--- config.mk ---
export PLATFORM = ihp-sg13g2
export DESIGN_NAME = switch_event_decoder
export DESIGN_NICKNAME = d
export VERILOG_FILES = /design/src/rtl/switch_event_decoder_pkg.sv /design/src/rtl/switch_event_decoder_event_timer.sv /design/src/rtl/switch_event_decoder.sv
export SDC_FILE = /design/constraint.sdc
export NUM_CORES = 1
export LEC_CHECK = 0
export BUFFER_PORTS_ARGS = -buffer_cell sg13g2_buf_2
export CAP_MARGIN = 20
export CORE_ASPECT_RATIO = 0.75
export CORE_UTILIZATION = 55
export CTS_BUF_LIST = sg13g2_buf_8
export DETAILED_ROUTE_END_ITERATION = 12
export GPL_ROUTABILITY_DRIVEN = 0
export GPL_TIMING_DRIVEN = 1
export PLACE_DENSITY = 0.75
export SYNTH_ARGS = -nofsm -noshare
export SYNTH_HDL_FRONTEND = slang
export SYNTH_HIERARCHICAL = 1
export SYNTH_SLANG_ARGS = --single-unit
--- constraint.sdc ---
create_clock -name i_Clk -period 2.8 [get_ports i_Clk]
set_input_delay 0.56 -clock i_Clk [delete_from_list [all_inputs] [get_ports i_Clk]]
set_output_delay 0.56 -clock i_Clk [all_outputs]
set_load 0.05 [all_outputs]
--- src/rtl/switch_event_decoder_pkg.sv ---
// Shared FSM encodings and default timing constants for the switch event decoder.
package switch_event_pkg;

   localparam logic [1:0] IDLE    = 2'd0;
   localparam logic [1:0] PRESSED = 2'd1;
   localparam logic [1:0] HELD    = 2'd2;

   localparam int unsigned DEFAULT_LONG_CYCLES   = 25000000;
   localparam int unsigned DEFAULT_REPEAT_CYCLES = 5000000;
   localparam int unsigned DEFAULT_COUNT_WIDTH   = 4;

   function automatic int unsigned max_u(input int unsigned a, input int unsigned b);
      return (a > b) ? a : b;
   endfunction

endpackage

--- src/rtl/switch_event_decoder_event_timer.sv ---
// Clearable up-counter with a terminal-count compare against a runtime-selected limit.
module event_timer #(
   parameter int unsigned Width = 3
) (
   input  logic             clk_i,
   input  logic             rst_i,
   input  logic             clear_i,
   input  logic             enable_i,
   input  logic [Width-1:0] limit_i,
   output logic             match_o
);

   logic [Width-1:0] count_d, count_q;

   always_comb begin
      count_d = count_q;
      if (clear_i) begin
         count_d = '0;
      end else if (enable_i) begin
         count_d = count_q + 1'b1;
      end
   end

   always_ff @(posedge clk_i or posedge rst_i) begin
      if (rst_i) begin
         count_q <= '0;
      end else begin
         count_q <= count_d;
      end
   end

   assign match_o = (count_q == limit_i);

endmodule

--- src/rtl/switch_event_decoder.sv ---
// Turns a debounced switch level into press/release/long/repeat pulses and a wrapping event count.
module switch_event_decoder
   import switch_event_pkg::*;
#(
   parameter int unsigned c_LONG_CYCLES   = DEFAULT_LONG_CYCLES,
   parameter int unsigned c_REPEAT_CYCLES = DEFAULT_REPEAT_CYCLES,
   parameter int unsigned c_COUNT_WIDTH   = DEFAULT_COUNT_WIDTH
) (
   input  logic                     i_Clk,
   input  logic                     i_Rst,
   input  logic                     i_Switch,
   output logic                     o_Press,
   output logic                     o_Release,
   output logic                     o_Long,
   output logic                     o_Repeat,
   output logic                     o_Held,
   output logic [c_COUNT_WIDTH-1:0] o_Count
);

   localparam int unsigned TimerWidth = $clog2(max_u(c_LONG_CYCLES, c_REPEAT_CYCLES));
   localparam logic [TimerWidth-1:0] LongLimit   = TimerWidth'(c_LONG_CYCLES - 1);
   localparam logic [TimerWidth-1:0] RepeatLimit = TimerWidth'(c_REPEAT_CYCLES - 1);

   logic [1:0]               state_d, state_q;
   logic                     prev_q;
   logic                     press_d, press_q;
   logic                     release_d, release_q;
   logic                     long_d, long_q;
   logic                     repeat_d, repeat_q;
   logic                     held_d, held_q;
   logic [c_COUNT_WIDTH-1:0] count_d, count_q;

   logic                     rise, fall;
   logic                     timer_clear, timer_enable, timer_match;
   logic [TimerWidth-1:0]    timer_limit;

   assign rise        = i_Switch & ~prev_q;
   assign fall        = ~i_Switch & prev_q;
   assign timer_limit = (state_q == HELD) ? RepeatLimit : LongLimit;

   event_timer #(
      .Width (TimerWidth)
   ) u_event_timer (
      .clk_i    (i_Clk),
      .rst_i    (i_Rst),
      .clear_i  (timer_clear),
      .enable_i (timer_enable),
      .limit_i  (timer_limit),
      .match_o  (timer_match)
   );

   // Falling edge is tested first so a release always beats a coincident timer match.
   always_comb begin
      state_d      = state_q;
      press_d      = 1'b0;
      release_d    = 1'b0;
      long_d       = 1'b0;
      repeat_d     = 1'b0;
      held_d       = held_q;
      count_d      = count_q;
      timer_clear  = 1'b0;
      timer_enable = 1'b0;
      case (state_q)
         IDLE: begin
            if (rise) begin
               state_d     = PRESSED;
               press_d     = 1'b1;
               count_d     = count_q + 1'b1;
               timer_clear = 1'b1;
            end
         end
         PRESSED: begin
            if (fall) begin
               state_d     = IDLE;
               release_d   = 1'b1;
               timer_clear = 1'b1;
            end else if (timer_match) begin
               state_d     = HELD;
               long_d      = 1'b1;
               held_d      = 1'b1;
               timer_clear = 1'b1;
            end else if (i_Switch) begin
               timer_enable = 1'b1;
            end
         end
         HELD: begin
            if (fall) begin
               state_d     = IDLE;
               release_d   = 1'b1;
               held_d      = 1'b0;
               timer_clear = 1'b1;
            end else if (timer_match) begin
               repeat_d    = 1'b1;
               count_d     = count_q + 1'b1;
               timer_clear = 1'b1;
            end else if (i_Switch) begin
               timer_enable = 1'b1;
            end
         end
         default: begin
            state_d     = IDLE;
            held_d      = 1'b0;
            timer_clear = 1'b1;
         end
      endcase
   end

   always_ff @(posedge i_Clk or posedge i_Rst) begin
      if (i_Rst) begin
         state_q   <= IDLE;
         prev_q    <= 1'b0;
         press_q   <= 1'b0;
         release_q <= 1'b0;
         long_q    <= 1'b0;
         repeat_q  <= 1'b0;
         held_q    <= 1'b0;
         count_q   <= '0;
      end else begin
         state_q   <= state_d;
         prev_q    <= i_Switch;
         press_q   <= press_d;
         release_q <= release_d;
         long_q    <= long_d;
         repeat_q  <= repeat_d;
         held_q    <= held_d;
         count_q   <= count_d;
      end
   end

   assign o_Press   = press_q;
   assign o_Release = release_q;
   assign o_Long    = long_q;
   assign o_Repeat  = repeat_q;
   assign o_Held    = held_q;
   assign o_Count   = count_q;

endmodule

==> run metrics, run 1 <==
status finished clean; tap cells 0; Max-Cap Viols 0; Most used DFF post-synth dfrbpq_1; final hold violations 0; CTS root buf buf_8; leakage 164 nW; relative slew slack 85.2%; # clock sinks 37; area leader, netlist dfrbpq_1; first-pass GRT wire length 9.48 mm; Die H 108 µm; Netlist Area Pre-Place 3920 µm²; Crit path largest cell delay 0.31 ns; CTS Hold Buffers Added 0; initial core utilization 59.4%; Clock Power Share 27.5%; crit-path cells nand2b_1 > xor2_1 > nor4_1 > nand4_1 > nor4_1 > inv_1 > and2_1 > o21ai_1 > buf_1 > buf_1 > nor2b_1 > mux2_1; CP Max Fanout 8; via count 1571; WL final 5.58 mm; Nets 276; Setup Buffers After CTS 0; Setup violations, final 0; drt first-iter violations 94; Cells after Synth 230; CTS tree built; Least-Margin Pin Slew 0.370 ns; post-layout minimum cycle time 2.43 ns; Reg clk slew, reported paths 0.03 ns; Avg Cell Area, Syn 17.0 µm²; Clock Latency Late Sink 0.17 ns; critical path type flip-flop to flip-flop; H-Tree Depth 3; internal cell power 1.09 mW; Net Switching 0.282 mW; I/O pins 12; Area after DPL 4120 µm²; Min-Delay Path Class flip-flop to flip-flop; setup TNS 0 ns; Synth cell types 32; DRC Markers 0; top-count cell post-synth dfrbpq_1; ANT cells 0; max-slew violations 0; share of layout cells above drive strength 1 10.6%; Clock Path Buffers 2; chip width 132 µm; initial antenna violation count 0; fin crit share 86.8%; CTS Buf Count 9; RSZ-0062 raised after global routing false; post-route cell area 4350 µm²; Synth Warn # 4; switching share of power 20.6%; Layout area overhead 10.8%; die area 14300 µm²; register area share after synthesis 46.2%; register bit total from synthesis 37; WL/cell 20.4 µm; post-route ant nets 0; Total GRT Usage 5.91%; core area 6600 µm²; top post-synthesis cells by area dfrbpq_1 46%, xnor2_1 8.1%, xor2_1 7.4%; GRT overflow 0; WP data arrival 2.48 ns; Worst Path Required 2.85 ns; pin count of the biggest net entering global routing 9; share of the synthesized area in the top cell type 46.2%; vias in the first global route 1614; Post-CTS Resized 0; crit path launch type flip-flop; I/O Buffers 11; drt via density 5.73; CP top delay family simple AND/OR/NAND/NOR gates; Worst Setup End Kind flip-flop; Reg power frac 59.6%; combinational power share 12.9%; commonest cells in the netlist 37 x dfrbpq_1, 33 x nor2_1, 22 x xnor2_1, 20 x xor2_1, 12 x inv_1; Bufs and invs on worst path 3; post-DP HPWL 4.28 mm; PwrDens 315 nW/µm²; maximum VDD drop 1.34 mV; Clock Skew 0.00271 ns; Rows 18; DR pass1 iterations 4; Max Fclk 411 MHz; max-fanout violation count 0; Crit-path slowest cell o21ai_1
[cells in the final DEF, fill, tap and decap left out, drive strengths merged]
master  instances
or2             2
nand3b          2
mux2           10
nor2b          12
nor4            9
xor2           20
or3             1
nand4           8
nand3           8
dfrbpq         37
nor3           10
and4            2
xnor2          22
a21oi           5
tielo           6
buf            35
tiehi          11
nand2b          3
a22oi           1
nand2          11
nor2           33
inv            15
o21ai           5
or4             2
and2            4
[power groups by stage]
| stage | Combinational (mW) | Sequential, mW | Clock [mW] |
|---|---|---|---|
| detailed placement | 0.179 | 0.823 | 0 |
| global placement | 0.175 | 0.822 | 0 |
| CTS | 0.179 | 0.818 | 0.384 |
| finish | 0.177 | 0.816 | 0.376 |
| global route | 0.194 | 0.822 | 0.408 |
| floorplan | 0.0851 | 0.865 | 0 |
[cell families (layout without fill, tap and decap cells)]
logic type      Yosys count  after routing  synth area share [%]
buf+inv                  21             50                  4.77
flops                    37             37                  46.2
mux                      10             10                  4.63
compound gates           11             11                  2.59
xor+xnor                 42             42                  15.5
other cells               2             17                 0.370
simple gates            107            107                  25.9
[metrics by stage]
step	total power, mW	setup slack [ns]	hold WS (ns)	instances	util, %
4_1_cts	1.38	0.376	0.298	274	65.9
3_3_place_gp	0.997	0.419	0.266	262	62.4
5_1_grt	1.42	0.104	0.305	274	65.9
6_report	1.37	0.370	0.294	274	65.9
3_5_place_dp	1.00	0.373	0.287	262	62.4
2_1_floorplan	0.950	0.652	0.295	245	-
[flip-flops by register name, indices dropped and copies added (netlist names)]
| signal | cells |
|---|---|
| o_Release | 1 |
| o_Long | 1 |
| o_Count | 4 |
| u_event_timer/count_q | 25 |
| o_Repeat | 1 |
| state_q | 2 |
| o_Held | 1 |
| prev_q | 1 |
| o_Press | 1 |
[layout make-up]
class / instances / area (µm²)
multi-input cells: 170 / 1910
tie cells: 17 / 123
clock inverters: 3 / 16.3
repair buffers: 26 / 209
clock buffers: 9 / 212
inverters: 12 / 65.3
fillers: 320 / 2250
flip-flops and latches: 37 / 1810
[worst register-to-register path: cells and delay by family, from the launching register on]
family                    cells  stage delay, ns
xor gates and xnor gates      1            0.16
AOI/OAI and AO/OA             1            0.31
muxes                         1            0.11
DFF                           1            0.24
and+or+nand+nor               6            1.02
buffers and inverters         3            0.47
[path summary, 6_finish.rpt]
check | startpoint | end | slack (ns) | depth (start not counted)
max | state_q[1]$_DFFE_PP0P_ | u_event_timer/count_q[15]$_DFFE_PP0P_ | 0.37 | 12
min | o_Count[0]$_DFFE_PP0P_ | o_Count[0]$_DFFE_PP0P_ | 0.29 | 1
max reg2reg | state_q[1]$_DFFE_PP0P_ | u_event_timer/count_q[15]$_DFFE_PP0P_ | 0.37 | 12
min reg2reg | o_Count[0]$_DFFE_PP0P_ | o_Count[0]$_DFFE_PP0P_ | 0.29 | 1
max in group asynchronous | i_Rst | u_event_timer/count_q[7]$_DFFE_PP0P_ | 1.56 | 4
min in group asynchronous | i_Rst | o_Count[0]$_DFFE_PP0P_ | 0.68 | 2
[metal layers]
metal	track usage [%]	routed length, µm	up-vias
Metal5	0	0	-
Metal4	0	84	0
Metal3	9.86	2580	21
Metal2	14.2	2920	678
Metal1	-	-	872
(Power assumes the default switching activity.)
==> run 2, diff against run 1 <==
Settings changed: PLACE_DENSITY 0.75 to 0.73.
==> run metrics, run 2 (same netlist as run 1, synthesis figures left out) <==
GRT overflow 0; via count 1568; hold path endpoint o_Count[3]$_DFFE_PP0P_; die area 14300 µm²; Worst R2R Path Depth 15; post-route ant nets 0; Post-CTS Resized 0; I/O Buffers 11; chip width 132 µm; Worst Path Required 2.85 ns; reg-to-reg setup timing slack 0.41 ns; max-fanout violation count 0; worst setup margin 0.413 ns; leakage 157 nW; max-slew violations 0; Least-Margin Pin Slew 0.362 ns; final hold violations 0; Total GRT Usage 5.81%; Die H 108 µm; DR pass1 iterations 4; WL final 5.49 mm; maximum VDD drop 2.44 mV; worst reg2reg endpoint u_event_timer/count_q[20]$_DFFE_PP0P_; most frequent cells in the layout 37 x dfrbpq_1, 33 x nor2_1, 22 x xnor2_1; crit path launch type flip-flop; I/O pins 12; initial core utilization 59.4%; share of layout cells above drive strength 1 10.5%; tap cells 0; Max-Cap Viols 0; Worst Setup End Kind flip-flop; WP data arrival 2.44 ns; drt first-iter violations 104; hold path cells 1; Rows 18; most common cell after layout, fill and taps aside dfrbpq_1; total power 1.37 mW; initial antenna violation count 0; # clock sinks 37; Clock Skew 0.00193 ns; Clock Path Buffers 2; Reg clk slew, reported paths 0.03 ns; CTS tree built; status finished clean; register with the most flip-flops u_event_timer/count_q; Min-Delay Path Class flip-flop to flip-flop; relative slew slack 85.5%; WL/cell 20.0 µm; post-layout minimum cycle time 2.39 ns; Setup Buffers After CTS 0; CP Max Fanout 8; first-pass GRT wire length 9.71 mm; core area 6600 µm²; vias in the first global route 1676; setup TNS 0 ns; fin crit share 85.3%; H-Tree Depth 3; drt via density 5.70; CTS Hold Buffers Added 0; Clock Latency Late Sink 0.17 ns; Hold Crit Start o_Count[3]$_DFFE_PP0P_; Max Fclk 419 MHz; post-DP HPWL 4.13 mm; RSZ-0062 raised after global routing false; critical path type flip-flop to flip-flop; DRC Markers 0; Largest register FFs 25; CTS root buf buf_8; Layout area overhead 11.0%; PwrDens 314 nW/µm²; Post-Place Worst Slack 0.424 ns; ANT cells 0; CTS Buf Count 9; pin count of the biggest net entering global routing 9; Setup violations, final 0; Nets 277; R2R Path Start state_q[1]$_DFFE_PP0P_
[run 2: cell count changes in the layout (fill, tap and decap cells not counted), sizes merged]
cell,previous run,this run
buf,35,36
[run 2: worst max path at each step]
stage                                      start  cells past startpoint  slack, ns                                     to
after floorplan           state_q[0]$_DFFE_PP0P_                     16       0.65  u_event_timer/count_q[16]$_DFFE_PP0P_
after global placement    state_q[1]$_DFFE_PP0P_                     14       0.51  u_event_timer/count_q[20]$_DFFE_PP0P_
after detailed placement  state_q[1]$_DFFE_PP0P_                     14       0.42  u_event_timer/count_q[20]$_DFFE_PP0P_
after CTS                 state_q[1]$_DFFE_PP0P_                     15       0.41  u_event_timer/count_q[20]$_DFFE_PP0P_
after global routing      state_q[1]$_DFFE_PP0P_                     15       0.13  u_event_timer/count_q[20]$_DFFE_PP0P_
final                     state_q[1]$_DFFE_PP0P_                     15       0.41  u_event_timer/count_q[20]$_DFFE_PP0P_
[run 2: power by group]
group,internal [mW],total (mW),switching [mW]
Combinational,0.0653,0.176,0.111
Sequential,0.784,0.816,0.0321
Clock,0.239,0.376,0.137
Total,1.09,1.37,0.280
[run 2: metrics by stage]
stage	std cells	hold slack, ns	area [µm²]	utilization, %
after global routing	275	0.284	4350	66.0
after CTS	275	0.278	4350	66.0
after detailed placement	263	0.268	4120	62.5
after global placement	263	0.266	4120	62.5
after floorplan	245	0.295	4030	-
final	275	0.273	4350	66.0
[run 2: final cells by class]
| class | instances | area, µm² |
|---|---|---|
| repair buffers | 27 | 216 |
| tie cells | 17 | 123 |
| clock inverters | 3 | 16.3 |
| flip-flops and latches | 37 | 1810 |
| inverters | 12 | 65.3 |
| clock buffers | 9 | 212 |
| fillers | 343 | 2240 |
| multi-input cells | 170 | 1910 |
[run 2: routing by layer]
metal / part of all wire [%] / GRT usage [%] / routed length, µm / vias to the layer above
Metal2: 52 / 13.7 / 2870 / 687
Metal4: 1.0 / 0 / 55 / 0
Metal1: - / - / - / 867
Metal5: 0 / 0 / 0 / -
Metal3: 47 / 9.94 / 2560 / 14
[run 2: worst max-delay path, stage by stage, from the launching register on]
cell and delay, ns:
dfrbpq_1 0.24, nand2b_1 0.24, inv_1 0.12, xor2_1 0.13
nor2_1 0.05, nand4_1 0.05, nor4_1 0.05, buf_1 0.09
inv_1 0.06, nand2_1 0.06, a21oi_1 0.18, nand4_1 0.20
or2_1 0.25, buf_1 0.19, nor4_2 0.17, mux2_1 0.18
==> run 3, diff against run 2 <==
Settings changed: ABC_AREA from default to 1, PLACE_DENSITY 0.73 to 0.75, TNS_END_PERCENT from default to 5.
==> run metrics, run 3 <==
pin count of the biggest net entering global routing 9; CTS root buf buf_8; final hold violations 0; final core occ 65.2%; vias in the first global route 1667; share of layout cells above drive strength 1 12.6%; Synth Warn # 4; drt first-iter violations 95; Synth cell types 27; H-Tree Depth 3; Worst R2R Path Depth 15; top-count cell post-synth nand2_1; Reg clk slew, reported paths 0.03 ns; Area after DPL 3950 µm²; Least-Margin Pin Slew 0.308 ns; die area 13700 µm²; grt Metal2 use 14.7%; status finished clean; Netlist Area Pre-Place 3670 µm²; setup TNS 0 ns; GR Util Metal3 10.9%; register bit total from synthesis 37; Die H 106 µm; DR pass1 iterations 4; max-slew violations 0; RSZ-0062 raised after global routing false; fin crit share 80.2%; Min-Delay Path Class flip-flop to flip-flop; WP data arrival 2.30 ns; share of the synthesized area in the top cell type 49.3%; GRT overflow 0; WL/cell 19.2 µm; I/O pins 12; Cells after Synth 247; DRC Markers 0; ANT cells 0; tap cells 0; initial core utilization 57.4%; initial antenna violation count 0; CP Max Fanout 7; Setup Buffers After CTS 0; Most used DFF post-synth dfrbpq_1; core area 6400 µm²; CTS Hold Buffers Added 0; post-route ant nets 0; first-pass GRT wire length 9.41 mm; WL final 5.64 mm; critical path type flip-flop to flip-flop; Rows 18; # clock sinks 37; Worst Path Required 2.85 ns; most common cell after layout, fill and taps aside nand2_1; max-fanout violation count 0; Total GRT Usage 6.31%; most crowded layer after global routing Metal2; CTS Buf Count 9; PwrDens 330 nW/µm²; Nets 296; register with the most flip-flops u_event_timer/count_q; Clock Skew 0.00363 ns; area leader, netlist dfrbpq_1; Max-Cap Viols 0; commonest cells in the netlist 40 x nand2_1, 37 x dfrbpq_1, 29 x inv_1, 28 x nor2_1, 16 x nor3_1; hold path cells 2; maximum VDD drop 5.26 mV; post-route cell area 4180 µm²; Post-Place Worst Slack 0.599 ns; via count 1616; worst setup margin 0.553 ns; Post-CTS Resized 0; global-route Metal4 utilization 0%; crit path launch type flip-flop; top post-synthesis cells by area dfrbpq_1 49%, nand2_1 7.9%, nor2_1 5.5%; CTS tree built; most frequent cells in the layout 40 x nand2_1, 37 x dfrbpq_1, 32 x inv_1; post-DP HPWL 4.43 mm; I/O Buffers 11; Avg Cell Area, Syn 14.9 µm²; relative slew slack 87.7%; drt via density 5.50; leakage 157 nW; Layout area overhead 13.7%; Worst Setup End Kind flip-flop; Setup violations, final 0; chip width 129 µm; Max Fclk 445 MHz; Largest register FFs 25; register area share after synthesis 49.3%; Clock Latency Late Sink 0.17 ns; Clock Path Buffers 2; post-layout minimum cycle time 2.25 ns
## run 3: kinds of logic (layout without fill, tap and decap cells)
logic type	Yosys count	after routing	share of synthesized area, %
AND/OR/NAND/NOR	131	131	30.7
AO/OA/AOI/OAI	23	23	6.02
buffers and inverters	32	60	4.89
other	2	21	0.395
XOR/XNOR	22	22	8.69
flip-flops	37	37	49.3
## run 3: layer usage
layer | wire (µm) | vias to the layer above
Metal3 | 2640 | 33
Metal1 | - | 890
Metal2 | 2880 | 691
Metal5 | 15 | -
Metal4 | 96 | 2
## run 3: worst max-delay path, cell delays in order (launching register included)
cell and delay [ns]:
dfrbpq_1 0.19, inv_2 0.05, nor2_2 0.13, inv_1 0.18
xnor2_1 0.14, nand4_1 0.06, nor4_1 0.05, nor2b_1 0.11
nor3_1 0.27, nand2_1 0.14, nor3_2 0.17, nand3_1 0.23
nor3_2 0.18, nand2_2 0.09, nand2b_2 0.04, nor2b_2 0.09
## run 3: path summary, 6_finish.rpt
check                                       startpoint                               endpoint  slack (ns)
worst max-delay path            state_q[1]$_DFFE_PP0P_  u_event_timer/count_q[24]$_DFFE_PP0P_        0.55
worst min-delay path                o_Held$_DFFE_PP0P_                     o_Held$_DFFE_PP0P_        0.28
worst max register to register  state_q[1]$_DFFE_PP0P_  u_event_timer/count_q[24]$_DFFE_PP0P_        0.55
worst min register to register      o_Held$_DFFE_PP0P_                     o_Held$_DFFE_PP0P_        0.28
max in group asynchronous                        i_Rst  u_event_timer/count_q[19]$_DFFE_PP0P_        1.62
min in group asynchronous                        i_Rst                 o_Count[2]$_DFFE_PP0P_        0.69
## run 3: area by class of cell
cell class	count	area [µm²]
clock inverters	3	16.3
multi-input cells	176	1670
tie cells	21	152
inverters	30	165
flip-flops and latches	37	1810
clock buffers	9	212
repair buffers	18	151
fillers	339	2220
## run 3: report_power, final
part	total, mW	switching [mW]	internal [mW]
registers	0.813	0.0339	0.779
clock network	0.376	0.138	0.239
logic	0.191	0.124	0.0662
## run 3: through the flow
stage	total power [mW]	cells	hold WS, ns
2_1_floorplan	0.956	266	0.284
3_3_place_gp	1.01	282	0.276
3_5_place_dp	1.01	282	0.279
4_1_cts	1.39	294	0.286
5_1_grt	1.43	294	0.298
6_report	1.38	294	0.281
